`src/rtl/color_slot_store_pkg.sv`:
```
// +------------------------------------------------------------------+
// | color_store_pkg : shared op/status codes and FSM states           |
// | Rev 1.0                                                           |
// +------------------------------------------------------------------+
`default_nettype none

package color_store_pkg;

  typedef enum logic [1:0] {
    OP_STORE  = 2'b00,
    OP_FETCH  = 2'b01,
    OP_LOOKUP = 2'b10,
    OP_CLEAR  = 2'b11
  } op_e;

  typedef enum logic [2:0] {
    ST_OK    = 3'b000,
    ST_DUP   = 3'b001,
    ST_FULL  = 3'b010,
    ST_MISS  = 3'b011,
    ST_ERR   = 3'b100,
    ST_EVICT = 3'b101
  } status_e;

  localparam int COLOR_EMPTY = 0;
  localparam int RED         = 1;
  localparam int GREEN       = 2;
  localparam int BLUE        = 3;

  typedef enum logic [1:0] {
    S_IDLE   = 2'b00,
    S_SCAN   = 2'b01,
    S_COMMIT = 2'b10
  } state_e;

endpackage

`default_nettype wire

```
`src/rtl/color_slot_store_if.sv`:
```
// +------------------------------------------------------------------+
// | color_slot_store_if : command/response handshake bundle           |
// | Rev 1.0                                                           |
// +------------------------------------------------------------------+
`default_nettype none

interface color_slot_store_if #(
  parameter int COLOR_W = 2,
  parameter int SLOT_W  = 2
) ();

  logic               cmd_valid;
  logic               cmd_ready;
  logic [1:0]         cmd_op;
  logic [COLOR_W-1:0] cmd_color;
  logic               rsp_valid;
  logic [2:0]         rsp_status;
  logic [SLOT_W-1:0]  rsp_slot;

  modport master (
    output cmd_valid, cmd_op, cmd_color,
    input  cmd_ready, rsp_valid, rsp_status, rsp_slot
  );

  modport slave (
    input  cmd_valid, cmd_op, cmd_color,
    output cmd_ready, rsp_valid, rsp_status, rsp_slot
  );

endinterface

`default_nettype wire

```
`src/rtl/color_slot_store.sv`:
```
// +------------------------------------------------------------------+
// | color_slot_store : deduplicating colour-slot store, serial scan   |
// | Rev 1.0                                                           |
// +------------------------------------------------------------------+
`default_nettype none

module color_slot_store
  import color_store_pkg::*;
#(
  parameter  int NUM_SLOTS = 3,
  parameter  int COLOR_W   = 2,
  parameter  int EVICT_EN  = 0,
  localparam int SLOT_W    = (NUM_SLOTS > 2) ? $clog2(NUM_SLOTS) : 1,
  localparam int CNT_W     = $clog2(NUM_SLOTS + 1)
) (
  input  wire logic                         clk,
  input  wire logic                         rst_n,
  color_slot_store_if.slave                 bus,
  output logic [NUM_SLOTS*COLOR_W-1:0]      slots_flat,
  output logic [CNT_W-1:0]                  occupancy,
  output logic                              full,
  output logic                              empty
);

  localparam logic [SLOT_W-1:0] C_LAST = SLOT_W'(NUM_SLOTS - 1);

  state_e             r_state;
  logic [COLOR_W-1:0] r_slots [NUM_SLOTS];
  op_e                r_op;
  logic [COLOR_W-1:0] r_color;
  logic [SLOT_W-1:0]  r_idx, r_match_idx, r_empty_idx, r_ptr;
  logic               r_match_hit, r_empty_hit;
  logic               r_wr_en, r_clr_en, r_ptr_inc;
  logic [COLOR_W-1:0] r_wr_val;
  logic [CNT_W-1:0]   r_occ_next;

  logic [COLOR_W-1:0] w_cur;
  logic               w_match, w_empt;
  logic [SLOT_W-1:0]  w_midx, w_eidx;
  status_e            w_status;
  logic [SLOT_W-1:0]  w_slot;
  logic               w_wr, w_inc;
  logic [COLOR_W-1:0] w_val;
  logic [CNT_W-1:0]   w_occ;

  always_comb begin
    w_cur = '0;
    for (int i = 0; i < NUM_SLOTS; i++)
      if (r_idx == SLOT_W'(i)) w_cur = r_slots[i];
  end

  // Fold the slot under the scan index into the captured results so the
  // final decision can be made on the last scan cycle.
  assign w_match = r_match_hit | (w_cur == r_color);
  assign w_midx  = r_match_hit ? r_match_idx : r_idx;
  assign w_empt  = r_empty_hit | (w_cur == '0);
  assign w_eidx  = r_empty_hit ? r_empty_idx : r_idx;

  always_comb begin
    w_status = ST_MISS;
    w_slot   = '0;
    w_wr     = 1'b0;
    w_inc    = 1'b0;
    w_val    = r_color;
    w_occ    = occupancy;
    case (r_op)
      OP_STORE: begin
        if (w_match) begin
          w_status = ST_DUP;
          w_slot   = w_midx;
        end else if (w_empt) begin
          w_status = ST_OK;
          w_slot   = w_eidx;
          w_wr     = 1'b1;
          w_occ    = occupancy + CNT_W'(1);
        end else if (EVICT_EN != 0) begin
          w_status = ST_EVICT;
          w_slot   = r_ptr;
          w_wr     = 1'b1;
          w_inc    = 1'b1;
        end else begin
          w_status = ST_FULL;
        end
      end
      OP_FETCH: begin
        if (w_match) begin
          w_status = ST_OK;
          w_slot   = w_midx;
          w_wr     = 1'b1;
          w_val    = '0;
          w_occ    = occupancy - CNT_W'(1);
        end
      end
      OP_LOOKUP: begin
        if (w_match) begin
          w_status = ST_OK;
          w_slot   = w_midx;
        end
      end
      default: ;
    endcase
  end

  always_ff @(posedge clk or negedge rst_n) begin
    if (!rst_n) begin
      r_state        <= S_IDLE;
      for (int i = 0; i < NUM_SLOTS; i++) r_slots[i] <= '0;
      r_op           <= OP_STORE;
      r_color        <= '0;
      r_idx          <= '0;
      r_match_idx    <= '0;
      r_empty_idx    <= '0;
      r_ptr          <= '0;
      r_match_hit    <= 1'b0;
      r_empty_hit    <= 1'b0;
      r_wr_en        <= 1'b0;
      r_clr_en       <= 1'b0;
      r_ptr_inc      <= 1'b0;
      r_wr_val       <= '0;
      r_occ_next     <= '0;
      occupancy      <= '0;
      full           <= 1'b0;
      empty          <= 1'b1;
      bus.cmd_ready  <= 1'b1;
      bus.rsp_valid  <= 1'b0;
      bus.rsp_status <= 3'b000;
      bus.rsp_slot   <= '0;
    end else begin
      case (r_state)
        S_IDLE: begin
          if (bus.cmd_valid && bus.cmd_ready) begin
            r_op          <= op_e'(bus.cmd_op);
            r_color       <= bus.cmd_color;
            bus.cmd_ready <= 1'b0;
            r_wr_en       <= 1'b0;
            r_ptr_inc     <= 1'b0;
            r_clr_en      <= (op_e'(bus.cmd_op) == OP_CLEAR);
            r_idx         <= '0;
            r_match_hit   <= 1'b0;
            r_empty_hit   <= 1'b0;
            if (op_e'(bus.cmd_op) == OP_CLEAR) begin
              r_state        <= S_COMMIT;
              bus.rsp_valid  <= 1'b1;
              bus.rsp_status <= ST_OK;
              bus.rsp_slot   <= '0;
            end else if (bus.cmd_color == '0) begin
              r_state        <= S_COMMIT;
              bus.rsp_valid  <= 1'b1;
              bus.rsp_status <= ST_ERR;
              bus.rsp_slot   <= '0;
            end else begin
              r_state <= S_SCAN;
            end
          end
        end
        S_SCAN: begin
          if (r_idx == C_LAST) begin
            r_state        <= S_COMMIT;
            bus.rsp_valid  <= 1'b1;
            bus.rsp_status <= w_status;
            bus.rsp_slot   <= w_slot;
            r_wr_en        <= w_wr;
            r_wr_val       <= w_val;
            r_ptr_inc      <= w_inc;
            r_occ_next     <= w_occ;
          end else begin
            r_idx       <= r_idx + SLOT_W'(1);
            r_match_hit <= w_match;
            r_match_idx <= w_midx;
            r_empty_hit <= w_empt;
            r_empty_idx <= w_eidx;
          end
        end
        S_COMMIT: begin
          r_state       <= S_IDLE;
          bus.rsp_valid <= 1'b0;
          bus.cmd_ready <= 1'b1;
          if (r_clr_en) begin
            for (int i = 0; i < NUM_SLOTS; i++) r_slots[i] <= '0;
            r_ptr     <= '0;
            occupancy <= '0;
            full      <= 1'b0;
            empty     <= 1'b1;
          end else if (r_wr_en) begin
            for (int i = 0; i < NUM_SLOTS; i++)
              if (bus.rsp_slot == SLOT_W'(i)) r_slots[i] <= r_wr_val;
            occupancy <= r_occ_next;
            full      <= (r_occ_next == CNT_W'(NUM_SLOTS));
            empty     <= (r_occ_next == '0);
          end
          if (r_ptr_inc)
            r_ptr <= (r_ptr == C_LAST) ? '0 : r_ptr + SLOT_W'(1);
          r_wr_en   <= 1'b0;
          r_clr_en  <= 1'b0;
          r_ptr_inc <= 1'b0;
        end
        default: r_state <= S_IDLE;
      endcase
    end
  end

  for (genvar gi = 0; gi < NUM_SLOTS; gi++) begin : g_flat
    assign slots_flat[gi*COLOR_W +: COLOR_W] = r_slots[gi];
  end

endmodule

`default_nettype wire
```
`src/flat_wrapper.sv`:
```
// flat-port wrapper written by rule: the top's interface ports become plain ports
module color_slot_store_flat import color_store_pkg::*;
#(
  parameter  int NUM_SLOTS = 3,
  parameter  int COLOR_W   = 2,
  parameter  int EVICT_EN  = 0,
  localparam int SLOT_W    = (NUM_SLOTS > 2) ? $clog2(NUM_SLOTS) : 1,
  localparam int CNT_W     = $clog2(NUM_SLOTS + 1)
)
  (clk, rst_n, slots_flat, occupancy, full, empty, bus_cmd_valid, bus_cmd_op, bus_cmd_color, bus_cmd_ready, bus_rsp_valid, bus_rsp_status, bus_rsp_slot);
  color_slot_store_if #(.COLOR_W(COLOR_W)) bus_i ();
  input  wire logic clk;
  input  wire logic rst_n;
  output logic [NUM_SLOTS*COLOR_W-1:0] slots_flat;
  output logic [CNT_W-1:0] occupancy;
  output logic full;
  output logic empty;
  input wire logic [$bits(bus_i.cmd_valid)-1:0] bus_cmd_valid;
  input wire logic [$bits(bus_i.cmd_op)-1:0] bus_cmd_op;
  input wire logic [$bits(bus_i.cmd_color)-1:0] bus_cmd_color;
  output wire logic [$bits(bus_i.cmd_ready)-1:0] bus_cmd_ready;
  output wire logic [$bits(bus_i.rsp_valid)-1:0] bus_rsp_valid;
  output wire logic [$bits(bus_i.rsp_status)-1:0] bus_rsp_status;
  output wire logic [$bits(bus_i.rsp_slot)-1:0] bus_rsp_slot;
  assign bus_i.cmd_valid = bus_cmd_valid;
  assign bus_i.cmd_op = bus_cmd_op;
  assign bus_i.cmd_color = bus_cmd_color;
  assign bus_cmd_ready = bus_i.cmd_ready;
  assign bus_rsp_valid = bus_i.rsp_valid;
  assign bus_rsp_status = bus_i.rsp_status;
  assign bus_rsp_slot = bus_i.rsp_slot;
  color_slot_store #(.NUM_SLOTS(NUM_SLOTS), .COLOR_W(COLOR_W), .EVICT_EN(EVICT_EN)) u_core (.clk(clk), .rst_n(rst_n), .bus(bus_i), .slots_flat(slots_flat), .occupancy(occupancy), .full(full), .empty(empty));
endmodule
```
`config.mk`:
```
export PLATFORM = asap7
export DESIGN_NAME = color_slot_store_flat
export DESIGN_NICKNAME = d
export VERILOG_FILES = /design/src/rtl/color_slot_store_pkg.sv /design/src/rtl/color_slot_store_if.sv /design/src/rtl/color_slot_store.sv /design/src/flat_wrapper.sv
export SDC_FILE = /design/constraint.sdc
export NUM_CORES = 1
export LEC_CHECK = 0
export BUFFER_PORTS_ARGS = -buffer_cell BUFx2_ASAP7_75t_R
export CAP_MARGIN = 20
export CORE_MARGIN = 2
export CORE_UTILIZATION = 65
export CORNER = TC
export CTS_BUF_LIST = BUFx2_ASAP7_75t_R BUFx4_ASAP7_75t_R BUFx8_ASAP7_75t_R
export DETAILED_ROUTE_END_ITERATION = 8
export GPL_TIMING_DRIVEN = 0
export PLACE_DENSITY = 0.95
export SYNTH_ARGS = -nofsm -noshare
export SYNTH_HDL_FRONTEND = slang
export SYNTH_SLANG_ARGS = --single-unit
```
`constraint.sdc`:
```
# times in ps, capacitances in fF
create_clock -name clk -period 760 [get_ports clk]
set_input_delay 76 -clock clk [delete_from_list [all_inputs] [get_ports clk]]
set_output_delay 76 -clock clk [all_outputs]
set_load 5 [all_outputs]
```
==> out/qor.txt, run 1 <==
=========================================================================================
Highest cell delay on the worst timing path                                         85 ps
Overall power                                                                    0.264 mW
Largest net degree at the start of global routing                                      38
Number of distinct library cells after synthesis                                       27
Total I/O pin count                                                                    24
Count of input and output buffers                                                      23
Peak VDD IR                                                                       1.64 mV
Proportion of synthesized chip area in sequential cells                             47.4%
Die width                                                                         10.7 um
Layout Skew                                                                       5.08 ps
Number of buffers created by CTS                                                        5
Proportion of register bits with asynchronous set or reset after synthesis           100%
Max-cap check violation count                                                           0
Crit path buf inv count                                                                 2
Final critical-path share of the clock period                                       46.8%
Arrival time worst endpoint                                                        404 ps
Setup Slack @ Placement                                                            416 ps
Cell taking the most area after synthesis                                    DFFASRHQNx1_ASAP7_75t_R
Worst slew margin                                                                   48.4%
Final Util                                                                          81.0%
Sequential Area                                                                 14.0 um^2
Nature of the critical path endpoint                                                 flop
Required time at the worst-slack endpoint                                          808 ps
Post-route ant nets                                                                     0
Global-route wire length before repair                                             907 um
CP most frequent cell                                                        OR4x1_ASAP7_75t_R
Floorplan core area                                                             43.0 um^2
Clock tree from TritonCTS                                                           built
Number of resized instances in the post-cts repair step                                 0
Crit-path leading delay family                                               simple AND/OR/NAND/NOR gates
Crit start category                                                                  flop
Detail-routed via count per cell                                                     6.81
Final GP Congestion                                                                 0.541
Total Negative Setup Slacks                                                          0 ps
Mean instance size in the synthesized netlist                                  0.140 um^2
Final Hold Fails                                                                        0
Cell Chain, Critical Path                                                    INVx1 -> AND3x1 -> NOR3x1 -> OR4x1 -> BUFx6f -> AND4x2 -> OR4x1 -> OA211x2
Number of global-route vias before repair                                            1903
Root Buffer Master                                                           BUFx2_ASAP7_75t_R
Dominant combinational cell family by area after synthesis                   compound AO/OA/AOI/OAI gates
Post-layout minimum cycle time                                                     356 ps
Overall die height                                                                10.7 um
Iteration-0 DRC Markers                                                                65
Leading cell types by total area after synthesis                             DFFASRHQNx1_ASAP7_75t_R (47%), AO21x1_ASAP7_75t_R (8.9%), NAND2x1_ASAP7_75t_R (6.5%)
Clock sink count                                                                       37
Total power per unit cell area                                               7580 mW/mm^2
Total global-route track usage                                                      6.26%
Seq cells post-synth                                                                   37
H-tree level count                                                                      2
Quantity of hold-fixing buffers added after cts                                         0
Die outline area                                                                 115 um^2
Number of inserted filler cells in the final layout                                   219
HPWL after detailed placement                                                      431 um
Number of standard cells after synthesis                                              212
Post-synthesis instance area                                                    29.6 um^2
Post-DR wirelength/cell                                                           1.75 um
Net total in the final layout                                                         285
Final worst setup slack                                                            404 ps
Post-layout instance area                                                       34.9 um^2
Multi-input gate area                                                           13.4 um^2
Largest fanout on the critical path                                                     7
First-pass iteration count of the detailed router                                       2
Largest register FFs                                                                    6
Top cell type's share of synthesized area                                           47.4%
Status                                                                       finished, final reports clean
Number of remaining DRC errors                                                          0
Cell total after placement                                                            319
Synth-to-Final Area Change                                                          17.8%
Fin cells                                                                             326
Global route total overflow                                                             0
Fraction of layout instances using a drive strength above 1                         25.2%
Count of standard-cell rows                                                            24
Minimum hold slack                                                                39.5 ps
Type of the most critical hold path                                             in -> reg
Least-Margin Pin Slew                                                              165 ps
Total number of vias                                                                 2219
Yosys warning total                                                                     1
Max clock buf depth                                                                     2
Post-DP Area                                                                    34.2 um^2
Simple-gate share of the synthesized area                                           20.0%
Total routed wirelength                                                            572 um
Area fraction in compound gates after synthesis                                     24.2%
Initial Util                                                                        68.8%
Antenna Cells                                                                           0
Post-synth top flop                                                          DFFASRHQNx1_ASAP7_75t_R
RSZ-0062 raised after global routing                                                false
Clk Latency, worst-skew pair                                                        53 ps
Leakage                                                                           24.4 nW
Fmax                                                                             2810 MHz
Top library cells by usage in the layout, fill and taps aside                DFFASRHQNx1_ASAP7_75t_R (37), TIEHIx1_ASAP7_75t_R (37), INVx1_ASAP7_75t_R (33), BUFx2_ASAP7_75t_R (33), AO21x1_ASAP7_75t_R (30)
Worst Path Class, Setup                                                        reg -> reg
Synthesized-area fraction occupied by xor and xnor cells                            1.08%
Synthesized-area fraction occupied by adder cells                                      0%
Post-CTS Setup Repair Bufs                                                              0
Max-slew violations                                                                     0
# setup viols final                                                                     0
Crit-path slowest cell                                                       DFFASRHQNx1_ASAP7_75t_R
Clock-pin slew on the worst setup and hold paths                                    32 ps
=========================================================================================
-- routing by layer --
metal / wire length (um) / vias up / global-route usage [%] / part of all wire [%]
M4: 74 / 17 / 2.85 / 13
M7: 0 / - / 0 / 0
M5: 9 / 0 / 1.39 / 1.6
M3: 297 / 192 / 12.8 / 52
M1: - / 815 / - / -
M2: 190 / 1195 / 13.4 / 33
M6: 0 / 0 / 0 / 0
-- path summary, 6_finish.rpt --
| check | depth (start not counted) | from | to | slack (ps) |
|---|---|---|---|---|
| max | 8 | u_core.r_idx[1] | u_core.r_occ_next[0] | 404 |
| min | 2 | bus_cmd_color[0] | u_core.r_color[0] | 40 |
| max reg2reg | 8 | u_core.r_idx[1] | u_core.r_occ_next[0] | 404 |
| min reg2reg | 1 | u_core.full | u_core.full | 56 |
| max in group asynchronous | 1 | rst_n | u_core.empty | 636 |
| min in group asynchronous | 1 | rst_n | u_core.r_empty_hit | 47 |
-- area by class of cell --
class	count	share of cell area [%]
buffer	7	1.92
multi-input combinational	134	38.5
tie	37	4.64
sequential	37	40.2
tap	48	4.02
inverter	33	4.14
clock buffer	7	1.76
timing repair buffer	23	4.81
-- Yosys cell counts, types with 2 or more instances --
| library cell | n |
|---|---|
| INVx1_ASAP7_75t_R | 33 |
| AO21x1_ASAP7_75t_R | 30 |
| XNOR2x2_ASAP7_75t_R | 2 |
| AND2x2_ASAP7_75t_R | 6 |
| OA21x2_ASAP7_75t_R | 9 |
| NOR3x1_ASAP7_75t_R | 3 |
| BUFx2_ASAP7_75t_R | 4 |
| OAI21x1_ASAP7_75t_R | 6 |
| BUFx6f_ASAP7_75t_R | 2 |
| OR3x1_ASAP7_75t_R | 6 |
| OR4x1_ASAP7_75t_R | 5 |
| OR2x2_ASAP7_75t_R | 5 |
| NAND2x1_ASAP7_75t_R | 22 |
| OA211x2_ASAP7_75t_R | 10 |
| AND3x1_ASAP7_75t_R | 8 |
| AO32x1_ASAP7_75t_R | 5 |
| OAI22x1_ASAP7_75t_R | 4 |
| NOR2x1_ASAP7_75t_R | 7 |
| DFFASRHQNx1_ASAP7_75t_R | 37 |
-- kinds of logic after synthesis --
family	after synthesis
compound gates	68
xor+xnor	2
buf+inv	40
flops	37
other cells	1
simple gates	64
-- report_power, final --
part           switching, mW  internal [mW]
combinational         0.0747         0.0624
sequential            0.0192         0.0778
clock                 0.0178         0.0124
-- worst reg2reg max path, stage by stage, from the launching register on --
cell	delay [ps]
DFFASRHQNx1_ASAP7_75t_R	85
INVx1_ASAP7_75t_R	36
AND3x1_ASAP7_75t_R	41
NOR3x1_ASAP7_75t_R	18
OR4x1_ASAP7_75t_R	43
BUFx6f_ASAP7_75t_R	24
AND4x2_ASAP7_75t_R	28
OR4x1_ASAP7_75t_R	40
OA211x2_ASAP7_75t_R	36
Note: power is estimated with default switching activity, not from simulation.
==> run 2: changes to the inputs <==
--- a/config.mk
+++ b/config.mk
@@ -8,12 +8,12 @@
 export BUFFER_PORTS_ARGS = -buffer_cell BUFx2_ASAP7_75t_R
 export CAP_MARGIN = 20
 export CORE_MARGIN = 2
-export CORE_UTILIZATION = 65
+export CORE_UTILIZATION = 55
 export CORNER = TC
 export CTS_BUF_LIST = BUFx2_ASAP7_75t_R BUFx4_ASAP7_75t_R BUFx8_ASAP7_75t_R
 export DETAILED_ROUTE_END_ITERATION = 8
 export GPL_TIMING_DRIVEN = 0
-export PLACE_DENSITY = 0.95
+export PLACE_DENSITY = 0.89
 export SYNTH_ARGS = -nofsm -noshare
 export SYNTH_HDL_FRONTEND = slang
 export SYNTH_SLANG_ARGS = --single-unit
==> constraint.sdc (replaced) <==
# times in ps, capacitances in fF
create_clock -name clk -period 320 [get_ports clk]
set_input_delay 32 -clock clk [delete_from_list [all_inputs] [get_ports clk]]
set_output_delay 32 -clock clk [all_outputs]
set_load 5 [all_outputs]
==> run 2 against run 1 <==
Effect of this change:
- the run now ends with setup timing unresolved
- clock skew is 0.32 ps lower
- clock-buffer cell count unchanged
- global-route usage is 0.41 points lower
- highest routed layer unchanged
==> out/qor.txt, run 2 (same netlist as run 1, synthesis figures left out) <==
============================================================================
Status                                                          finished with violations
Failing checks                                                  setup timing
Required time at the worst-slack endpoint                             367 ps
Fraction of layout instances using a drive strength above 1            30.3%
Crit start category                                                     flop
Initial Util                                                           58.3%
Iteration-0 DRC Markers                                                   96
Cell Chain, Critical Path                                       BUFx6f -> NAND2x1 -> OA211x2 -> OA211x2 -> OR4x1 -> BUFx6f -> AND4x2 -> OR4x1 -> OA211x2
Largest fanout on the critical path                                        6
Worst slew margin                                                      48.7%
HPWL after detailed placement                                         434 um
Clk Latency, worst-skew pair                                           52 ps
Final Hold Fails                                                           0
CP most frequent cell                                           OA211x2_ASAP7_75t_R
Root Buffer Master                                              BUFx2_ASAP7_75t_R
Worst Path Class, Setup                                           reg -> reg
Arrival time worst endpoint                                           386 ps
Post-layout minimum cycle time                                        339 ps
Top library cells by usage in the layout, fill and taps aside   BUFx2_ASAP7_75t_R (37), DFFASRHQNx1_ASAP7_75t_R (37), TIEHIx1_ASAP7_75t_R (37), INVx1_ASAP7_75t_R (33), AO21x1_ASAP7_75t_R (30)
Number of buffers created by CTS                                           5
Total routed wirelength                                               597 um
Number of global-route vias before repair                               1962
Final GP Congestion                                                    0.561
Least-Margin Pin Slew                                                 164 ps
Overall die height                                                   11.3 um
Global-route wire length before repair                                957 um
Crit-path slowest cell                                          DFFASRHQNx1_ASAP7_75t_R
Nature of the critical path endpoint                                    flop
Net total in the final layout                                            301
Largest net degree at the start of global routing                         38
# setup viols final                                                        7
Max clock buf depth                                                        2
Total power per unit cell area                                  18400 mW/mm^2
Clock sink count                                                          37
Die outline area                                                    128 um^2
Fin cells                                                                346
Clock tree from TritonCTS                                              built
Cell total after placement                                               323
Final Util                                                             72.0%
Leakage                                                              26.7 nW
H-tree level count                                                         2
Die width                                                            11.3 um
Post-DR wirelength/cell                                              1.73 um
Total Negative Setup Slacks                                         -83.3 ps
Clock-pin slew on the worst setup and hold paths                       32 ps
Post-route ant nets                                                        0
Final critical-path share of the clock period                           106%
Type of the most critical hold path                              in -> async
RSZ-0062 raised after global routing                                    true
Final worst setup slack                                             -19.0 ps
Highest cell delay on the worst timing path                            63 ps
Total global-route track usage                                         5.84%
Count of standard-cell rows                                               26
Global route total overflow                                                0
Number of remaining DRC errors                                             0
Antenna Cells                                                              0
Detail-routed via count per cell                                        6.44
Largest register FFs                                                       6
Total I/O pin count                                                       24
Floorplan core area                                                50.8 um^2
Max-slew violations                                                        0
Count of input and output buffers                                         23
Synth-to-Final Area Change                                             23.6%
Reg2reg setup slack                                                   -19 ps
Layout Skew                                                          4.76 ps
Peak VDD IR                                                          4.01 mV
Total number of vias                                                    2227
First-pass iteration count of the detailed router                          4
Fmax                                                                2950 MHz
Max-cap check violation count                                              0
============================================================================
[run 2: cell count changes in the layout (fill, tap and decap cells not counted)]
cell / previous run / this run
BUFx3_ASAP7_75t_R: 1 / 11
BUFx2_ASAP7_75t_R: 33 / 37
AND3x1_ASAP7_75t_R: 8 / 6
AND3x2_ASAP7_75t_R: 0 / 2
BUFx6f_ASAP7_75t_R: 2 / 4
NOR3x1_ASAP7_75t_R: 3 / 2
NOR3x2_ASAP7_75t_R: 0 / 1
[run 2: cell type report]
cell class	instances	area, um^2
fillers	270	14.2
flip-flops and latches	37	14.0
multi-input cells	134	13.6
repair buffers	39	3.13
tie cells	37	1.62
well taps	52	1.52
inverters	33	1.44
plain buffers	7	0.671
clock buffers	7	0.612
[run 2: critical path, delay by kind of cell (launching register included)]
kind,cells,cell delay (ps)
AO/OA/AOI/OAI,3,107
buffers and inverters,2,46
flip-flops,1,63
AND/OR/NAND/NOR,4,116
[run 2: worst paths after layout]
path | from | end | depth (start not counted)
min in group clk | bus_cmd_color[0] | u_core.r_color[0] | 3
worst min register to register | u_core.full | u_core.full | 1
max in group asynchronous | rst_n | u_core.bus.cmd_ready | 1
worst max-delay path | u_core.r_idx[0] | u_core.r_occ_next[0] | 9
worst min-delay path | rst_n | u_core.full | 1
worst max register to register | u_core.r_idx[0] | u_core.r_occ_next[0] | 9
[run 2: metrics by stage]
step	worst slack (ps)	hold slack (ps)	instance area, um^2	total power [mW]
after floorplan	-7.07	5.33	31.2	0.506
after global placement	-25.0	56.2	34.4	0.551
after detailed placement	-26.6	56.6	34.4	0.557
after CTS	-14.4	1.16	36.1	0.661
after global routing	-23.3	5.71	36.6	0.696
final	-19.0	4.44	36.6	0.675
[run 2: what timing repair did]
action | in CTS | in global routing
pin swaps | 6 | 9
resized for setup | 3 | 2
endpoints found under the setup margin | 8 | 8
hold endpoints to repair | 3 | 1
setup buffers | 8 | 4
hold buffers | 3 | 1
[run 2: where the power goes]
| group | total (mW) | internal (mW) | switching (mW) |
|---|---|---|---|
| Combinational | 0.375 | 0.182 | 0.194 |
| Sequential | 0.228 | 0.185 | 0.0428 |
| Clock | 0.0716 | 0.0294 | 0.0422 |
| Total | 0.675 | 0.396 | 0.279 |
[run 2: routing by layer]
layer	vias to the layer above	GRT usage, %	wire length [um]	share of wire (%)
M7	-	0	0	0
M6	0	0	0	0
M5	0	1.48	11	1.8
M4	21	2.30	70	12
M3	173	11.6	310	52
M2	1187	13.0	204	34
M1	846	-	-	-
==> run 3: changes to the inputs <==
--- a/config.mk
+++ b/config.mk
@@ -7,13 +7,12 @@
 export LEC_CHECK = 0
 export BUFFER_PORTS_ARGS = -buffer_cell BUFx2_ASAP7_75t_R
 export CAP_MARGIN = 20
-export CORE_MARGIN = 2
-export CORE_UTILIZATION = 55
+export CORE_UTILIZATION = 25
 export CORNER = TC
 export CTS_BUF_LIST = BUFx2_ASAP7_75t_R BUFx4_ASAP7_75t_R BUFx8_ASAP7_75t_R
 export DETAILED_ROUTE_END_ITERATION = 8
 export GPL_TIMING_DRIVEN = 0
-export PLACE_DENSITY = 0.89
+export PLACE_DENSITY = 0.53
 export SYNTH_ARGS = -nofsm -noshare
 export SYNTH_HDL_FRONTEND = slang
 export SYNTH_SLANG_ARGS = --single-unit
==> run 3 against run 2 <==
Effect of this change:
- the run still ends with setup timing unresolved
- cell count grew 7.5%
- global-route usage fell by 1.2 points
- die area up 29%
- via count is 3.9% lower
- register-to-register slack better by 6 ps
- sequential power about the same
- setup slack improved by 6.3 ps
- clock power up 20%
- combinational power about the same
- maximum frequency grew 1.9%
- largest cell class unchanged
==> out/qor.txt, run 3 (same netlist as run 1, synthesis figures left out) <==
============================================================================
Leakage                                                              27.0 nW
Crit start category                                                     flop
Number of remaining DRC errors                                             0
Crit-path leading delay family                                  simple AND/OR/NAND/NOR gates
Initial Util                                                           25.2%
End of the worst hold path                                      u_core.bus.cmd_ready
Highest cell delay on the worst timing path                            61 ps
Global route total overflow                                                0
Int Pwr                                                             0.410 mW
Final Hold Fails                                                           0
Crit-path slowest cell                                          DFFASRHQNx1_ASAP7_75t_R
Total I/O pin count                                                       24
Total routed wirelength                                               598 um
First-pass iteration count of the detailed router                          3
Fraction of layout instances using a drive strength above 1            30.5%
Clock-pin slew on the worst setup and hold paths                       22 ps
Reg2reg setup slack                                                   -13 ps
Total number of vias                                                    2141
Die outline area                                                    166 um^2
Global-route wire length before repair                                992 um
Worst Path Class, Setup                                           reg -> reg
Part of the power in registers                                         33.1%
Iteration-0 DRC Markers                                                   49
Count of input and output buffers                                         23
Peak VDD IR                                                          4.03 mV
Required time at the worst-slack endpoint                             371 ps
Minimum hold slack                                                   1.46 ps
Worst slew margin                                                      46.4%
Final critical-path share of the clock period                           104%
CP Depth                                                                   9
Proportion of power drawn by combinational gates                       54.4%
Fmax                                                                3010 MHz
Number of buffers created by CTS                                           5
Overall die height                                                   12.9 um
HPWL after detailed placement                                         451 um
Antenna Cells                                                              0
RSZ-0062 raised after global routing                                    true
Synth-to-Final Area Change                                             26.9%
Worst reg2reg startpoint                                        u_core.r_idx[0]
Post-layout minimum cycle time                                        333 ps
Share of total power in the clock network                              12.5%
Arrival time worst endpoint                                           384 ps
Largest fanout on the critical path                                        6
Detail-routed via count per cell                                        5.76
Switching power total                                               0.279 mW
Type of the most critical hold path                                in -> reg
Max clock buf depth                                                        2
Failing checks                                                  setup timing
Count of standard-cell rows                                               40
Final Util                                                             32.0%
Nature of the critical path endpoint                                    flop
Root Buffer Master                                              BUFx4_ASAP7_75t_R
H-tree level count                                                         2
Number of global-route vias before repair                               2046
# setup viols final                                                        5
Total global-route track usage                                         4.65%
Floorplan core area                                                 117 um^2
Largest net degree at the start of global routing                         38
Max-slew violations                                                        0
Cell Chain, Critical Path                                       BUFx6f -> NAND2x1 -> OA211x2 -> OA211x2 -> OR4x1 -> BUFx6f -> AND4x2 -> OR4x1 -> OA211x2
Final worst setup slack                                             -12.7 ps
Layout Skew                                                          3.23 ps
Crit Reg-Reg Endpoint                                           u_core.r_occ_next[0]
Clock sink count                                                          37
Post-DR wirelength/cell                                              1.61 um
Largest register FFs                                                       6
Worst Hold Depth                                                           3
Crit path buf inv count                                                    2
Length in cells of the worst reg-to-reg path                               9
Least-Margin Pin Slew                                                 171 ps
Hold_sp                                                         bus_cmd_valid
Final GP Congestion                                                    0.511
Status                                                          finished with violations
Max-cap check violation count                                              0
Clk Latency, worst-skew pair                                           56 ps
Die width                                                            12.9 um
Fraction of power spent switching nets                                 40.5%
Clock tree from TritonCTS                                              built
Net total in the final layout                                            299
CP most frequent cell                                           OA211x2_ASAP7_75t_R
Top library cells by usage in the layout, fill and taps aside   DFFASRHQNx1_ASAP7_75t_R (37), TIEHIx1_ASAP7_75t_R (37), INVx1_ASAP7_75t_R (31), AO21x1_ASAP7_75t_R (30), BUFx2_ASAP7_75t_R (29)
Post-route ant nets                                                        0
Total power per unit cell area                                  18400 mW/mm^2
============================================================================
[run 3: how the worst max path moves through the flow]
stage / start / end / slack, ps
finish: u_core.r_idx[0] / u_core.r_occ_next[0] / -13
floorplan: u_core.r_idx[1] / u_core.r_occ_next[0] / -7
global placement: u_core.r_idx[1] / u_core.r_occ_next[0] / -29
global route: u_core.r_idx[0] / u_core.r_occ_next[0] / -19
detailed placement: u_core.r_idx[1] / u_core.r_occ_next[0] / -27
CTS: u_core.r_idx[0] / u_core.r_occ_next[0] / -11
[run 3: layout make-up]
type / count / area, um^2
Tie cell: 37 / 1.62
Sequential cell: 37 / 14.0
Clock buffer: 6 / 0.685
Fill cell: 593 / 79.7
Clock inverter: 1 / 0.0875
Tap cell: 80 / 2.33
Inverter: 33 / 1.47
Timing Repair Buffer: 37 / 2.99
Buffer: 7 / 0.671
Multi-Input combinational cell: 134 / 13.7
[run 3: through the flow]
stage | cell area (um^2) | setup slack, ps | TNS, ps | power, mW | instances
after floorplan | 31.2 | -7.07 | -7.86 | 0.506 | 248
after global placement | 35.2 | -28.6 | -166 | 0.556 | 351
after detailed placement | 35.2 | -27.3 | -161 | 0.558 | 351
after CTS | 37.1 | -10.9 | -43.7 | 0.682 | 369
after global routing | 37.6 | -18.9 | -90.4 | 0.717 | 372
final | 37.6 | -12.7 | -47.8 | 0.690 | 372
[run 3: routing by layer]
metal	wire length, um	GRT usage [%]	up-vias	share of wire [%]
M1	-	-	842	-
M2	254	10.7	1204	42
M3	295	9.26	72	49
M4	30	1.23	23	5.0
M5	18	1.52	0	3.0
M6	0	0	0	0
M7	0	0	-	0
[run 3: power groups by stage]
| stage | registers, mW | logic, mW | clock network (mW) |
|---|---|---|---|
| global route | 0.232 | 0.393 | 0.0920 |
| global placement | 0.233 | 0.323 | 0 |
| CTS | 0.229 | 0.364 | 0.0888 |
| floorplan | 0.228 | 0.278 | 0 |
| detailed placement | 0.233 | 0.324 | 0 |
| finish | 0.228 | 0.375 | 0.0860 |
[run 3: repair_timing]
action | in CTS | in global routing
pin swaps | 6 | 2
hold endpoints to repair | 2 | 0
hold buffers | 2 | 0
endpoints found under the setup margin | 8 | 7
gates resized for setup | 5 | 5
setup buffers | 9 | 3
[run 3: tightest hold or removal path, stage by stage]
cell and delay (ps):
BUFx2_ASAP7_75t_R 15, AO21x1_ASAP7_75t_R 18, NAND2x1_ASAP7_75t_R 8
